Note: the PDK is modified. The flow below ran on ASAP7 with modified .lib files, in which the cells' delays, pin capacitances and power were randomly rescaled. The results are therefore not those of the original ASAP7. The other PDK files (.lef, .gds, wire RC) are unchanged.

**src/rtl/mul_controller.sv**
```systemverilog
// mul_controller: Moore FSM sequencing a shift-free add-accumulate multiplier datapath.
module mul_controller #(
  parameter int W = 2
) (
  input  logic         clk,
  input  logic         rst_n,
  input  logic         start,
  input  logic [W-1:0] b_op,
  input  logic         abort,
  input  logic         eqz,
  output logic         loadA,
  output logic         loadB,
  output logic         decB,
  output logic         loadF,
  output logic         clear,
  output logic         busy,
  output logic         done,
  output logic         err
);
  typedef enum logic [1:0] {IDLE, LOAD, ACCUM, DONE} state_t;
  state_t state, nxt;
  logic [W-1:0] cnt;
  always_comb begin
    nxt = state;
    case (state)
      IDLE:    nxt = start ? LOAD : IDLE;
      LOAD:    nxt = abort ? IDLE : (cnt == '0 ? DONE : ACCUM);
      ACCUM:   nxt = abort ? IDLE : (cnt == W'(1) ? DONE : ACCUM);
      default: nxt = IDLE;
    endcase
  end
  // eqz must track the datapath B register, which lags cnt by one (it holds cnt-1)
  always_ff @(posedge clk or negedge rst_n) begin
    if (!rst_n) begin
      state <= IDLE;
      cnt   <= '0;
      err   <= 1'b0;
    end else begin
      state <= nxt;
      if (state == IDLE && start) begin
        cnt <= b_op;
        err <= 1'b0;
      end else if (state == ACCUM) begin
        if (cnt != '0) cnt <= cnt - 1'b1;
        if (eqz ? cnt > W'(1) : cnt == W'(1)) err <= 1'b1;
      end
    end
  end
  assign loadA = state == LOAD;
  assign loadB = state == LOAD;
  assign clear = state == LOAD;
  assign decB  = state == ACCUM;
  assign done  = state == DONE;
  assign loadF = state == DONE;
  assign busy  = state != IDLE;
endmodule

```
**config.mk**
```make
export PLATFORM = asap7
export DESIGN_NAME = mul_controller
export DESIGN_NICKNAME = d
export VERILOG_FILES = /design/src/rtl/mul_controller.sv
export SDC_FILE = /design/constraint.sdc
export NUM_CORES = 1
export LEC_CHECK = 0
export ABC_CLOCK_PERIOD_IN_PS = 220
export BC_NLDM_LIB_FILES = /design/modified/asap7sc7p5t_AO_RVT_FF_nldm_211120.lib /design/modified/asap7sc7p5t_INVBUF_RVT_FF_nldm_220122.lib /design/modified/asap7sc7p5t_OA_RVT_FF_nldm_211120.lib /design/modified/asap7sc7p5t_SIMPLE_RVT_FF_nldm_211120.lib /design/modified/asap7sc7p5t_SEQ_RVT_FF_nldm_220123.lib
export BUFFER_PORTS_ARGS = -buffer_cell BUFx3_ASAP7_75t_R
export CAP_MARGIN = 30
export CELL_PAD_IN_SITES_DETAIL_PLACEMENT = 1
export CELL_PAD_IN_SITES_GLOBAL_PLACEMENT = 1
export CORE_AREA = 0.8 0.8 4.9 5.1
export CORNER = BC
export CTS_CLUSTER_DIAMETER = 50
export DETAILED_ROUTE_END_ITERATION = 10
export DIE_AREA = 0 0 5.7 5.9
export GPL_TIMING_DRIVEN = 1
export PLACE_DENSITY_LB_ADDON = 0.1
export SYNTH_ARGS = -nofsm -noshare
export SYNTH_HDL_FRONTEND = slang
export SYNTH_SLANG_ARGS = --single-unit
```
**constraint.sdc**
```tcl
# times in ps, capacitances in fF
create_clock -name clk -period 220 [get_ports clk]
set_input_delay 55 -clock clk [delete_from_list [all_inputs] [get_ports clk]]
set_output_delay 55 -clock clk [all_outputs]
set_load 2 [all_outputs]
```
**asap7_excerpts/config.mk**
```make
# Some lines of asap7/config.mk
# A value set with ?= is a default, which the design's own settings replace.
export DONT_USE_CELLS          = *x1p*_ASAP7* *xp*_ASAP7*
export DONT_USE_CELLS          += SDF* ICG*
export PLACE_DENSITY ?= 0.60
export MIN_ROUTING_LAYER       ?= M2
export MIN_CLK_ROUTING_LAYER   ?= M4
export MAX_ROUTING_LAYER       ?= M7
```
**asap7_excerpts/tech.lef**
```lef
# Some lines of asap7/lef/asap7_tech_1x_201209.lef
LAYER M2
  TYPE ROUTING ;
  DIRECTION HORIZONTAL ;
  WIDTH 0.018 ;
  PITCH 0.045 0.036 ;
END M2
LAYER M3
  TYPE ROUTING ;
  DIRECTION VERTICAL ;
  PITCH 0.036 ;
  WIDTH 0.018 ;
END M3
LAYER M4
  TYPE ROUTING ;
  DIRECTION HORIZONTAL ;
  PITCH 0.048 ;
  WIDTH 0.024 ;
END M4
LAYER M5
  TYPE ROUTING ;
  DIRECTION VERTICAL ;
  PITCH 0.048 ;
  WIDTH 0.024 ;
END M5
LAYER M6
  TYPE ROUTING ;
  DIRECTION HORIZONTAL ;
  PITCH 0.064 ;
  WIDTH 0.032 ;
END M6
LAYER M7
  TYPE ROUTING ;
  DIRECTION VERTICAL ;
  PITCH 0.064 ;
  WIDTH 0.032 ;
  TYPE ROUTING ;
  DIRECTION VERTICAL ;
END M7
# Some lines of asap7/lef/asap7sc7p5t_28_R_1x_220121a.lef
SITE asap7sc7p5t
  CLASS CORE ;
  SIZE 0.054 BY 0.270 ;
END asap7sc7p5t
```
**asap7_excerpts/setRC.tcl**
```tcl
# Some lines of asap7/setRC.tcl
# Resistance in kohm and capacitance in fF, per um of wire. Final timing uses extracted values instead.
set_layer_rc -layer M2 -resistance 4.62311E-02 -capacitance 1.84542E-01
set_layer_rc -layer M3 -resistance 3.63251E-02 -capacitance 1.53955E-01
set_layer_rc -layer M4 -resistance 2.03083E-02 -capacitance 1.89434E-01
set_layer_rc -layer M5 -resistance 1.93005E-02 -capacitance 1.71593E-01
set_layer_rc -layer M6 -resistance 1.18619E-02 -capacitance 1.76146E-01
set_layer_rc -layer M7 -resistance 1.25311E-02 -capacitance 1.47030E-01
set_wire_rc -signal -resistance 3.23151E-02 -capacitance 1.73323E-01
set_wire_rc -clock -resistance 5.13971E-02 -capacitance 1.44549E-01
```
**asap7_excerpts/modified/cells.lib**
```liberty
/* modified .lib (not the original values) */
/* An excerpt, not the whole library; the values are the modified ones that the flow read. Cells:
   for some kinds of gate, the type with the most instances after synthesis of run 1. It also covers
   part of the worst setup path after synthesis of run 1. Delay tables are given for some arcs of
   that path, cut to the rows and columns near its slews and loads. The other tables are samples,
   cut to their first index points. All files have the units and conditions of the first. Everything
   else is left out. */
/* /design/modified/asap7sc7p5t_AO_RVT_FF_nldm_211120.lib (modified) */
library (asap7sc7p5t_AO_RVT_FF_nldm_211120) {
  delay_model : table_lookup;
  capacitive_load_unit (1,ff);
  leakage_power_unit : "1pW";
  time_unit : "1ps";
  voltage_unit : "1V";
  nom_voltage : 0.77;
  lu_table_template (delay_template_7x7_x1) {
    variable_1 : input_net_transition;
    variable_2 : total_output_net_capacitance;
  }
  power_lut_template (power_template_7x7_x1) {
    variable_1 : input_transition_time;
    variable_2 : total_output_net_capacitance;
  }
  cell (AO32x1_ASAP7_75t_R) {
    area : 0.11664;
    leakage_power () {
      value : 56.7345;
    }
    pin (Y) {
      direction : output;
      function : "(A1 * A2 * A3) + (B1 * B2)";
      timing () {
        related_pin : "A1";
        timing_sense : positive_unate;
        timing_type : combinational;
        cell_rise (delay_template_7x7_x1) {
          index_1 ("5, 10, 20");
          index_2 ("0.72, 1.44, 2.88");
          values ( \
            "15.7982, 18.3195, 22.6143", \
            "17.0739, 19.5896, 23.8919", \
            "19.6385, 22.1499, 26.4589" \
          );
        }
      }
      internal_power () {
        related_pin : "B2";
        when : "(!A1 * !A2 * !A3 * B1)";
        rise_power (power_template_7x7_x1) {
          index_1 ("5, 10");
          index_2 ("0.72, 1.44, 2.88");
          values ( \
            "0.126223, 0.130815, 0.136026", \
            "0.122631, 0.126902, 0.132073" \
          );
        }
      }
    }
    pin (A1) {
      direction : input;
      capacitance : 0.611526;
    }
    pin (A2) {
      direction : input;
      capacitance : 0.516711;
    }
    pin (A3) {
      direction : input;
      capacitance : 0.569193;
    }
    pin (B1) {
      direction : input;
      capacitance : 0.5345;
    }
    pin (B2) {
      direction : input;
      capacitance : 0.487398;
    }
  }
}
/* /design/modified/asap7sc7p5t_INVBUF_RVT_FF_nldm_220122.lib (modified) */
library (asap7sc7p5t_INVBUF_RVT_FF_nldm_211120) {
  lu_table_template (delay_template_7x7_x1) {
    variable_1 : input_net_transition;
    variable_2 : total_output_net_capacitance;
  }
  power_lut_template (power_template_7x7_x1) {
    variable_1 : input_transition_time;
    variable_2 : total_output_net_capacitance;
  }
  cell (BUFx2_ASAP7_75t_R) {
    area : 0.0729;
    leakage_power () {
      value : 67.8433;
    }
    pin (Y) {
      direction : output;
      function : "A";
      timing () {
        related_pin : "A";
        timing_sense : positive_unate;
        timing_type : combinational;
        cell_rise (delay_template_7x7_x1) {
          index_1 ("5, 10");
          index_2 ("1.44, 2.88, 5.76");
          values ( \
            "8.85477, 10.4506, 13.2804", \
            "9.91875, 11.5105, 14.342" \
          );
        }
      }
    }
    pin (A) {
      direction : input;
      capacitance : 0.663598;
    }
  }
  cell (INVx1_ASAP7_75t_R) {
    area : 0.04374;
    leakage_power () {
      value : 22.8313;
    }
    pin (Y) {
      direction : output;
      function : "!A";
      internal_power () {
        related_pin : "A";
        rise_power (power_template_7x7_x1) {
          index_1 ("5, 10");
          index_2 ("0.72, 1.44");
          values ( \
            "0.099913, 0.102901", \
            "0.096199, 0.0979974" \
          );
        }
      }
    }
    pin (A) {
      direction : input;
      capacitance : 0.642693;
    }
  }
  cell (INVx2_ASAP7_75t_R) {
    area : 0.05832;
    pin (Y) {
      direction : output;
      function : "!A";
      timing () {
        related_pin : "A";
        timing_sense : negative_unate;
        timing_type : combinational;
        cell_rise (delay_template_7x7_x1) {
          index_1 ("10, 20");
          index_2 ("1.44, 2.88");
          values ( \
            "3.7037, 5.03227", \
            "4.87278, 6.64511" \
          );
        }
      }
    }
    pin (A) {
      direction : input;
      capacitance : 1.24122;
    }
  }
}
/* /design/modified/asap7sc7p5t_OA_RVT_FF_nldm_211120.lib (modified) */
library (asap7sc7p5t_OA_RVT_FF_nldm_211120) {
  lu_table_template (delay_template_7x7_x1) {
    variable_1 : input_net_transition;
    variable_2 : total_output_net_capacitance;
  }
  cell (OA21x2_ASAP7_75t_R) {
    area : 0.10206;
    leakage_power () {
      value : 75.7715;
    }
    pin (Y) {
      direction : output;
      function : "(A1 * B) + (A2 * B)";
      timing () {
        related_pin : "A1";
        timing_sense : positive_unate;
        timing_type : combinational;
        cell_rise (delay_template_7x7_x1) {
          index_1 ("5, 10, 20");
          index_2 ("1.44, 2.88, 5.76");
          values ( \
            "11.5195, 13.3833, 16.5759", \
            "12.5959, 14.4601, 17.6502", \
            "14.6596, 16.5046, 19.6882" \
          );
        }
      }
    }
    pin (A1) {
      direction : input;
      capacitance : 0.754396;
    }
    pin (A2) {
      direction : input;
      capacitance : 0.791158;
    }
    pin (B) {
      direction : input;
      capacitance : 0.776312;
    }
  }
}
/* /design/modified/asap7sc7p5t_SIMPLE_RVT_FF_nldm_211120.lib (modified) */
library (asap7sc7p5t_SIMPLE_RVT_FF_nldm_250407) {
  lu_table_template (delay_template_7x7) {
    variable_1 : input_net_transition;
    variable_2 : total_output_net_capacitance;
  }
  cell (AND2x4_ASAP7_75t_R) {
    area : 0.1458;
    cell_leakage_power : 106.014;
    leakage_power () {
      value : 106.014;
    }
    pin (Y) {
      direction : output;
      function : "(A * B)";
      timing () {
        related_pin : "A";
        timing_sense : positive_unate;
        timing_type : combinational;
        cell_rise (delay_template_7x7) {
          index_1 ("5, 10, 20");
          index_2 ("2.88, 5.76, 11.52");
          values ( \
            "9.62819, 11.3272, 14.2597", \
            "10.291, 11.9903, 14.9242", \
            "11.4481, 13.1574, 16.1125" \
          );
        }
      }
    }
    pin (A) {
      direction : input;
      capacitance : 1.50063;
    }
    pin (B) {
      direction : input;
      capacitance : 1.44611;
    }
  }
  cell (NAND2x1_ASAP7_75t_R) {
    area : 0.08748;
    cell_leakage_power : 40.8928;
    leakage_power () {
      value : 40.8928;
    }
    pin (Y) {
      direction : output;
      function : "(!A) + (!B)";
      timing () {
        related_pin : "A";
        timing_sense : negative_unate;
        timing_type : combinational;
        cell_rise (delay_template_7x7) {
          index_1 ("5, 10, 20");
          index_2 ("0.72, 1.44, 2.88");
          values ( \
            "5.11826, 6.43975, 9.00854", \
            "6.20003, 7.52941, 10.1157", \
            "8.11424, 9.69599, 12.3842" \
          );
        }
      }
    }
    pin (A) {
      direction : input;
      capacitance : 1.3703;
    }
    pin (B) {
      direction : input;
      capacitance : 1.3723;
    }
  }
  cell (NOR2x1_ASAP7_75t_R) {
    area : 0.08748;
    cell_leakage_power : 22.019;
    leakage_power () {
      value : 22.019;
    }
    pin (Y) {
      direction : output;
      function : "(!A * !B)";
      timing () {
        related_pin : "A";
        timing_sense : negative_unate;
        timing_type : combinational;
        cell_rise (delay_template_7x7) {
          index_1 ("5, 10");
          index_2 ("0.72, 1.44");
          values ( \
            "4.32459, 5.52863", \
            "5.10138, 6.34385" \
          );
        }
      }
    }
    pin (A) {
      direction : input;
      capacitance : 1.39448;
    }
    pin (B) {
      direction : input;
      capacitance : 1.41336;
    }
  }
  cell (OR2x2_ASAP7_75t_R) {
    area : 0.08748;
    cell_leakage_power : 43.7876;
    leakage_power () {
      value : 43.7876;
    }
    pin (Y) {
      direction : output;
      function : "(A) + (B)";
      timing () {
        related_pin : "A";
        timing_sense : positive_unate;
        timing_type : combinational;
        cell_rise (delay_template_7x7) {
          index_1 ("5, 10");
          index_2 ("1.44, 2.88, 5.76");
          values ( \
            "8.99873, 10.4826, 13.0984", \
            "9.98197, 11.462, 14.0826" \
          );
        }
      }
    }
    pin (A) {
      direction : input;
      capacitance : 0.792284;
    }
    pin (B) {
      direction : input;
      capacitance : 0.789418;
    }
  }
  cell (TIEHIx1_ASAP7_75t_R) {
    area : 0.04374;
    cell_leakage_power : 0.415126;
    leakage_power () {
      value : 0.415126;
    }
    pin (H) {
      direction : output;
      function : "1";
    }
  }
}
/* /design/modified/asap7sc7p5t_SEQ_RVT_FF_nldm_220123.lib (modified) */
library (asap7sc7p5t_SEQ_RVT_FF_nldm_220123) {
  lu_table_template (delay_template_7x7) {
    variable_1 : input_net_transition;
    variable_2 : total_output_net_capacitance;
  }
  power_lut_template (passive_power_template_7x1) {
    variable_1 : input_transition_time;
  }
  cell (DFFASRHQNx1_ASAP7_75t_R) {
    area : 0.37908;
    leakage_power () {
      value : 97.2422;
    }
    pin (QN) {
      direction : output;
      function : "IQN";
      timing () {
        related_pin : "CLK";
        timing_sense : non_unate;
        timing_type : rising_edge;
        cell_fall (delay_template_7x7) {
          index_1 ("5, 10, 20");
          index_2 ("0.72, 1.44");
          values ( \
            "18.9916, 21.0292", \
            "19.7884, 21.8285", \
            "21.2455, 23.2824" \
          );
        }
      }
    }
    pin (CLK) {
      direction : input;
      capacitance : 0.679255;
      internal_power () {
        when : "(!D * !RESETN * !SETN * !QN)";
        rise_power (passive_power_template_7x1) {
          index_1 ("5, 10, 20");
          values ( \
            "0.30774, 0.303287, 0.298974" \
          );
        }
      }
    }
    pin (D) {
      direction : input;
      capacitance : 0.841629;
    }
    pin (RESETN) {
      direction : input;
      capacitance : 1.08393;
    }
    pin (SETN) {
      direction : input;
      capacitance : 1.57202;
    }
    ff (IQN,IQNN) {
      clear : "!SETN";
      clocked_on : "CLK";
      next_state : "!D";
      preset : "!RESETN";
    }
  }
}
```
Results with the modified .lib:
Word level (Yosys, flattened, before mapping)
Index checks and enable logic that the tools add are counted.
{"block": "word_totals", "reg_bits": 5, "in_bits": 7, "output_inout_bits": 8, "wordCells": 32}
{"block": "op_classes", "add_sub_neg": 1, "order_cmp": 1, "n_eq_ne": 4, "n_mux": 13, "reduce_logical": 10}
{"operator": "2-bit two-way mux", "n": 5}
{"operator": "2-bit nonzero test", "n": 5}
{"operator": "1-bit two-way mux", "n": 7}
{"operator": "2-bit case mux with 3 select lines", "n": 1}
{"operator": "2-bit by 1-bit equality test with 1-bit output (second input constant)", "n": 2}
{"operator": "2-bit equality test (second input constant)", "n": 2}
{"operator": "2-bit logical NOT", "n": 2}
{"operator": "2-bit AND reduction", "n": 2}
{"operator": "2-bit by 1-bit > comparator with 1-bit output (second input constant)", "n": 1}
{"operator": "2-bit by 1-bit subtractor with 2-bit output (second input constant)", "n": 1}
{"operator": "1-bit logical AND", "n": 1}

Logic depth before layout (Yosys ltp)
Gate-level depths: netlist of run 1.
{"block": "depth", "ltp_word": 5, "ltp_mapped": 5, "depth_no_buf": 4}

Worst setup path before layout of run 1
Ideal clock, no wire load.
{"block": "synth_timing", "path_kind": "flip-flop to output port", "startpoint": "reg state[0]", "endpoint": "out loadA", "arrival_time_ps": 58.0, "required_time_ps": 165.0, "slack_ps": 107.0, "path_stages_with_launch": 5, "path_buffers": 2, "cell_sequence": "DFFASRHQNx1 -> BUFx4f -> INVx2 -> AND2x4 -> BUFx2"}
{"block": "synth_via", "elab_chain_len": 1}
{"element": "start: declaration", "line": "21", "source": "state_t state, nxt;"}
{"element": "start signal: assignment", "line": "39", "source": "state <= nxt;"}
{"element": "2-bit by 1-bit equality test with 1-bit output"}
{"element": "end: declaration", "line": "11", "source": "output logic loadA,"}
Every way passes these cells.

Worst setup path in the final report of run 1
{"block": "layout_timing", "startpoint": "reg state[1]", "endpoint": "out decB"}
{"block": "layout_via", "elab_chain_len": 1}
{"element": "2-bit equality test", "line": "52", "source": "assign decB = state == ACCUM;"}
{"element": "end: declaration", "line": "13", "source": "output logic decB,"}
Every way passes these cells.

Cells and area after synthesis of run 1, for the excerpt's cell types
{"cell": "INVx1", "n": 7, "total_area_um2": 0.306}
{"cell": "DFFASRHQNx1", "n": 5, "total_area_um2": 1.895}
{"cell": "AO32x1", "n": 3, "total_area_um2": 0.350}
{"cell": "NAND2x1", "n": 3, "total_area_um2": 0.262}
{"cell": "NOR2x1", "n": 3, "total_area_um2": 0.262}
{"cell": "BUFx2", "n": 3, "total_area_um2": 0.219}
{"cell": "AND2x4", "n": 2, "total_area_um2": 0.292}
{"cell": "OA21x2", "n": 2, "total_area_um2": 0.204}
{"cell": "OR2x2", "n": 1, "total_area_um2": 0.087}
{"cell": "INVx2", "n": 1, "total_area_um2": 0.058}
{"cell": "TIEHIx1", "n": 1, "total_area_um2": 0.044}
{"cell": "other types (8)", "n": 9, "total_area_um2": 1.064}
{"cell": "total", "n": 40, "total_area_um2": 5.045}

Worst setup path after synthesis of run 1, arc by arc
Ideal clock, no wire load.
{"block": "synth_launch", "path_kind": "flip-flop to output port", "launch_clock_arrival_ps": 0.0}
{"cell": "DFFASRHQNx1", "arc": "CLK->QN", "edge_in_out": "rise->fall", "in_slew_ps": 0.0, "load_fF": 1.25, "arc_delay_ps": 19.7, "out_arrival_ps": 19.7}
{"cell": "BUFx4f", "arc": "A->Y", "edge_in_out": "fall->fall", "in_slew_ps": 9.3, "load_fF": 9.11, "arc_delay_ps": 12.9, "out_arrival_ps": 32.6}
{"cell": "INVx2", "arc": "A->Y", "edge_in_out": "fall->rise", "in_slew_ps": 10.1, "load_fF": 2.28, "arc_delay_ps": 4.5, "out_arrival_ps": 37.1}
{"cell": "AND2x4", "arc": "A->Y", "edge_in_out": "rise->rise", "in_slew_ps": 5.5, "load_fF": 4.96, "arc_delay_ps": 10.9, "out_arrival_ps": 48.0}
{"cell": "BUFx2", "arc": "A->Y", "edge_in_out": "rise->rise", "in_slew_ps": 7.7, "load_fF": 2.00, "arc_delay_ps": 10.0, "out_arrival_ps": 58.0}
{"block": "synth_capture", "arrival_time_ps": 58.0, "required_time_ps": 165.0, "slack_ps": 107.0}

Results with the modified .lib:
==> qor.csv, run 1 <==
metric,value,unit
outcome,completed,
part of the cycle the worst path needs,64.9,%
cell count after synthesis,40,
fin crit period,143,ps
"Arr. time, crit path",88,ps
number of distinct library cells after synthesis,19,
Worst VDD drop,6.37,mV
hold_buf cts,0,
setup bufs post-CTS,0,
worst setup path category,reg2out,
share of cells above drive strength 1,47.4,%
Max-Slew Margin vs Limit,88.2,%
grt M4 use,3.57,%
Clock Path Buffers,2,
DRC,0,
1st-pass router iterations,2,
initial drt markers,3,
DR WL/cell,1.29,microns
fillers,119,
Max Clock Skew,0.998,ps
CTS Buf Count,3,
Final Max Tran Viols,0,
FMAX,7000,MHz
"Hold Vio Cnt, Final",0,
first-pass GRT wire length,188,microns
post-synthesis area per instance,0.126,sq um
Hold Path Depth,1,
Design Power,0.235,mW
Std-Cell Rows,15,
crit path max fanout,8,
vias per inst,4.68,
Yosys warnings,1,
Multi-input gate area,2.26,sq um
CP Capture Type,output port,
core area,16.4,sq um
R2R depth,4,
setup TNS,0,ps
"FF+latch count, synth",5,
I/O pin total,15,
via count,407,
number of max-cap violations,0,
Final HPWL DP,95.4,microns
Horiz. Die Dim,5.70,microns
global placement routability congestion,0.500,
RSZ-0062 raised after global routing,no,
WP data required,165,ps
HP Class,reg2reg,
number of global-route vias before repair,401,
Die ar.,33.6,sq um
busiest layer in global routing,M3,
root buffer cell,BUFx2,
M3 Usage GRT,9.57,%
Worst-Skew Late Latency,19,ps
leak pwr,2.22,nW
startpoint types,register,
gr usage total,4.84,%
diode count,0,
"Seq/Total Area, Yosys",37.6,%
H-Tree Depth,1,
Finish-stage setup viols,0,
"Remaining Overflow, GRT",0,
Initial Util,30.8,%
"Cell Area, Synth",5.05,sq um
WL final,112,microns
register area,1.90,sq um
GRT M2 Usage,7.84,%
number of routed nets with antenna violations,0,
Die H,5.90,microns
CTS tree,done,
IO buf count,14,
"CTS clk-pin slew, worst paths",7,ps
pin slew with the least headroom to its limit,37.8,ps
Area Growth Syn to Fin,41.9,%
largest net degree at the start of global routing,10,
final-stage net count,65,
pwr/cell area,32800,nW/um^2
post-CTS resize count,0,
clock sink total,5,
critical path: stages (launching register included):
cell	delay [ps]
DFFASRHQNx1	34
INVx1	10
NAND2x1	8
INVx1	6
BUFx3	10
area by class of cell:
cell class	instances	area share, %
sequential	5	26.5
timing repair buffer	14	17.1
inverter	8	5.09
tie	5	3.05
tap	30	12.2
multi-input combinational	21	31.6
clock buffer	4	4.48
metal layers:
layer,wire length (microns),vias up
M6,0,0
M3,54,31
M7,0,-
M5,6,0
M1,-,156
M4,12,7
M2,39,213
power by group:
group          switching, mW  internal, mW
combinational         0.0549        0.0590
sequential            0.0349        0.0464
clock                 0.0174        0.0223
cell usage after synthesis:
library cell	count	area [sq um]
TIEHIx1	1	0.0437
OA211x2	1	0.117
AOI221x1	1	0.204
DFFASRHQNx1	5	1.90
AND4x1	1	0.102
BUFx2	3	0.219
NAND2x1	3	0.262
BUFx6f	1	0.146
OR3x1	1	0.0875
AO32x1	3	0.350
NOR2x1	3	0.262
BUFx4f	1	0.117
AO21x2	2	0.204
AO21x1	1	0.0875
AND2x4	2	0.292
OA21x2	2	0.204
INVx2	1	0.0583
OR2x2	1	0.0875
INVx1	7	0.306
per-stage QoR:
step	hold WS (ps)	instance area, sq um	utilization [%]	cells	setup slack [ps]
after floorplan	28.9	5.22	-	44	107
after global placement	31.3	6.84	41.7	83	98.1
after detailed placement	30.4	6.84	41.7	83	97.2
after CTS	30.5	7.16	43.6	87	77.1
after global routing	32.4	7.16	43.6	87	72.6
final	30.3	7.16	43.6	87	77.2
cells in the final DEF, fill, tap and decap left out, drive strengths merged:
master / instances
BUF: 18
NAND2: 3
AO32: 3
NOR2: 3
DFFASRHQN: 5
OR2: 1
AOI221: 1
AND4: 1
OA21: 2
AND2: 2
TIEHI: 5
AO21: 3
OA211: 1
INV: 8
OR3: 1
flip-flops by register name, indices dropped and copies added (netlist names):
signal / count
err: 1
cnt: 2
state: 2
final timing paths:
kind | slack, ps | start | to
max | 77 | state[1] | decB
min | 30 | err | err
max reg2reg | 131 | state[0] | state[0]
min reg2reg | 30 | err | err
max in group asynchronous | 177 | rst_n | cnt[0]
min in group asynchronous | 36 | rst_n | state[1]
cells by family (layout without fill, tap and decap cells):
family          after synthesis  in the layout  synth area share [%]
buf+inv                      13             26                  16.8
simple gates                 11             11                  21.7
other cells                   1              5                 0.867
flops                         5              5                  37.6
compound gates               10             10                  23.1
Power figures use the tool's default switching activity.
==> inputs of run 2 (changes only) <==
--- a/config.mk
+++ b/config.mk
@@ -5,17 +5,17 @@
 export SDC_FILE = /design/constraint.sdc
 export NUM_CORES = 1
 export LEC_CHECK = 0
-export ABC_CLOCK_PERIOD_IN_PS = 220
+export ABC_CLOCK_PERIOD_IN_PS = 130
 export BC_NLDM_LIB_FILES = /design/modified/asap7sc7p5t_AO_RVT_FF_nldm_211120.lib /design/modified/asap7sc7p5t_INVBUF_RVT_FF_nldm_220122.lib /design/modified/asap7sc7p5t_OA_RVT_FF_nldm_211120.lib /design/modified/asap7sc7p5t_SIMPLE_RVT_FF_nldm_211120.lib /design/modified/asap7sc7p5t_SEQ_RVT_FF_nldm_220123.lib
 export BUFFER_PORTS_ARGS = -buffer_cell BUFx3_ASAP7_75t_R
 export CAP_MARGIN = 30
 export CELL_PAD_IN_SITES_DETAIL_PLACEMENT = 1
 export CELL_PAD_IN_SITES_GLOBAL_PLACEMENT = 1
-export CORE_AREA = 0.8 0.8 4.9 5.1
+export CORE_MARGIN = 0.75
+export CORE_UTILIZATION = 31
 export CORNER = BC
 export CTS_CLUSTER_DIAMETER = 50
 export DETAILED_ROUTE_END_ITERATION = 10
-export DIE_AREA = 0 0 5.7 5.9
 export GPL_TIMING_DRIVEN = 1
 export PLACE_DENSITY_LB_ADDON = 0.1
 export SYNTH_ARGS = -nofsm -noshare
==> constraint.sdc (replaced) <==
# times in ps, capacitances in fF
create_clock -name clk -period 130 [get_ports clk]
set_input_delay 32.5 -clock clk [delete_from_list [all_inputs] [get_ports clk]]
set_output_delay 32.5 -clock clk [all_outputs]
set_load 2 [all_outputs]
Results with the modified .lib:
==> qor.csv, run 2 (synthesized netlist as in run 1, its figures left out) <==
metric,value,unit
outcome,completed,
1st-pass router iterations,2,
Max Clock Skew,1.14,ps
CP Capture Type,output port,
Final Max Tran Viols,0,
"Hold Vio Cnt, Final",0,
Die H,5.53,microns
core area,15.1,sq um
Std-Cell Rows,14,
placed insts,81,
DR WL/cell,1.32,microns
setup TNS,0,ps
fillers,116,
crit path max fanout,8,
post-CTS resize count,0,
FMAX,8260,MHz
gr usage total,5.15,%
root buffer cell,BUFx2,
initial drt markers,1,
Comb power frac,47.9,%
HP Class,in2async,
switching power,0.184,mW
startpoint types,register,
WL final,112,microns
CTS tree,done,
Worst VDD drop,7.32,mV
"commonest non-fill, non-tap cells in the layout","BUFx3 (14), INVx1 (7), DFFASRHQNx1 (5), TIEHIx1 (5)",
WP data required,98,ps
pin slew with the least headroom to its limit,41.6,ps
Initial Util,33.4,%
hold_buf cts,0,
clock sink total,5,
sw frac,46.0,%
Clock Path Buffers,2,
final-stage net count,65,
Reg power frac,34.8,%
global placement routability congestion,0.512,
Area Growth Syn to Fin,40.7,%
part of the cycle the worst path needs,93.2,%
vias per inst,4.75,
"CTS clk-pin slew, worst paths",8,ps
worst setup path category,reg2out,
via count,404,
Hold WS,13.0,ps
H-Tree Depth,1,
Int Pwr,0.216,mW
clock power share,17.3,%
CTS Buf Count,3,
CP cell instances,"INVx1, NAND2x1, INVx1, BUFx3",
I/O pin total,15,
leak pwr,2.22,nW
Buf/Inv on CP,3,
diode count,0,
DRC,0,
number of routed nets with antenna violations,0,
"slowest stage delay, CP",35,ps
first-pass GRT wire length,173,microns
"most used cell, CP",INVx1,
Finish-stage setup viols,0,
setup bufs post-CTS,0,
"Remaining Overflow, GRT",0,
largest net degree at the start of global routing,10,
number of global-route vias before repair,429,
IO buf count,14,
Slowest cell on crit path,DFFASRHQNx1,
fin crit period,121,ps
Worst-Skew Late Latency,19,ps
Max-Slew Margin vs Limit,87.0,%
number of max-cap violations,0,
Layout Cells excl Fill,85,
Final HPWL DP,91.8,microns
pwr/cell area,56400,nW/um^2
Top Registers,"cnt x2, state x2, err x1",
Horiz. Die Dim,5.53,microns
RSZ-0062 raised after global routing,no,
Die ar.,30.6,sq um
"Arr. time, crit path",89,ps
share of cells above drive strength 1,47.4,%
Top delay family on crit path,flip-flops,
"most common cell after layout, fill and taps aside",BUFx3,
-- run 2: cell counts in the layout (fill, tap and decap cells not counted) --
No cell type changed its count.
-- run 2: path summary, 6_finish.rpt --
check,from,end,slack [ps],cells past startpoint
hold reg to reg,err,err,30,1
hold / removal,rst_n,err,13,1
max in group asynchronous,rst_n,cnt[1],110,1
setup / recovery,state[1],decB,9,4
min in group clk,abort,state[1],27,3
setup reg to reg,state[0],state[0],39,4
-- run 2: cell type report --
| type | count | area [sq um] | area share [%] |
|---|---|---|---|
| multi-input combinational | 21 | 2.26 | 31.8 |
| sequential | 5 | 1.90 | 26.7 |
| timing repair buffer | 14 | 1.22 | 17.2 |
| tap | 28 | 0.816 | 11.5 |
| inverter | 8 | 0.365 | 5.13 |
| clock buffer | 4 | 0.321 | 4.52 |
| tie | 5 | 0.219 | 3.08 |
-- run 2: power groups by stage --
stage	Sequential, mW	Clock (mW)	Combinational, mW
detailed placement	0.140	0	0.193
global placement	0.140	0	0.192
global route	0.141	0.0728	0.200
CTS	0.139	0.0705	0.193
floorplan	0.105	0	0.189
finish	0.139	0.0694	0.192
-- run 2: metal layers --
metal / vias to the layer above / wire length, microns / global-route usage [%] / part of all wire [%]
M1: 156 / - / - / -
M2: 216 / 39 / 8.41 / 35
M3: 20 / 57 / 10.6 / 51
M4: 12 / 5 / 1.19 / 4.5
M5: 0 / 9 / 5.26 / 8.0
M6: 0 / 0 / 0 / 0
M7: - / 0 / 0 / 0
-- run 2: stage by stage --
step	util [%]	instance area, sq um	worst slack (ps)	total power, mW
2_1_floorplan	-	5.22	39.5	0.295
3_3_place_gp	44.9	6.78	30.1	0.331
3_5_place_dp	44.9	6.78	28.5	0.333
4_1_cts	47.0	7.10	8.94	0.403
5_1_grt	47.0	7.10	5.39	0.414
6_report	47.0	7.10	8.88	0.400
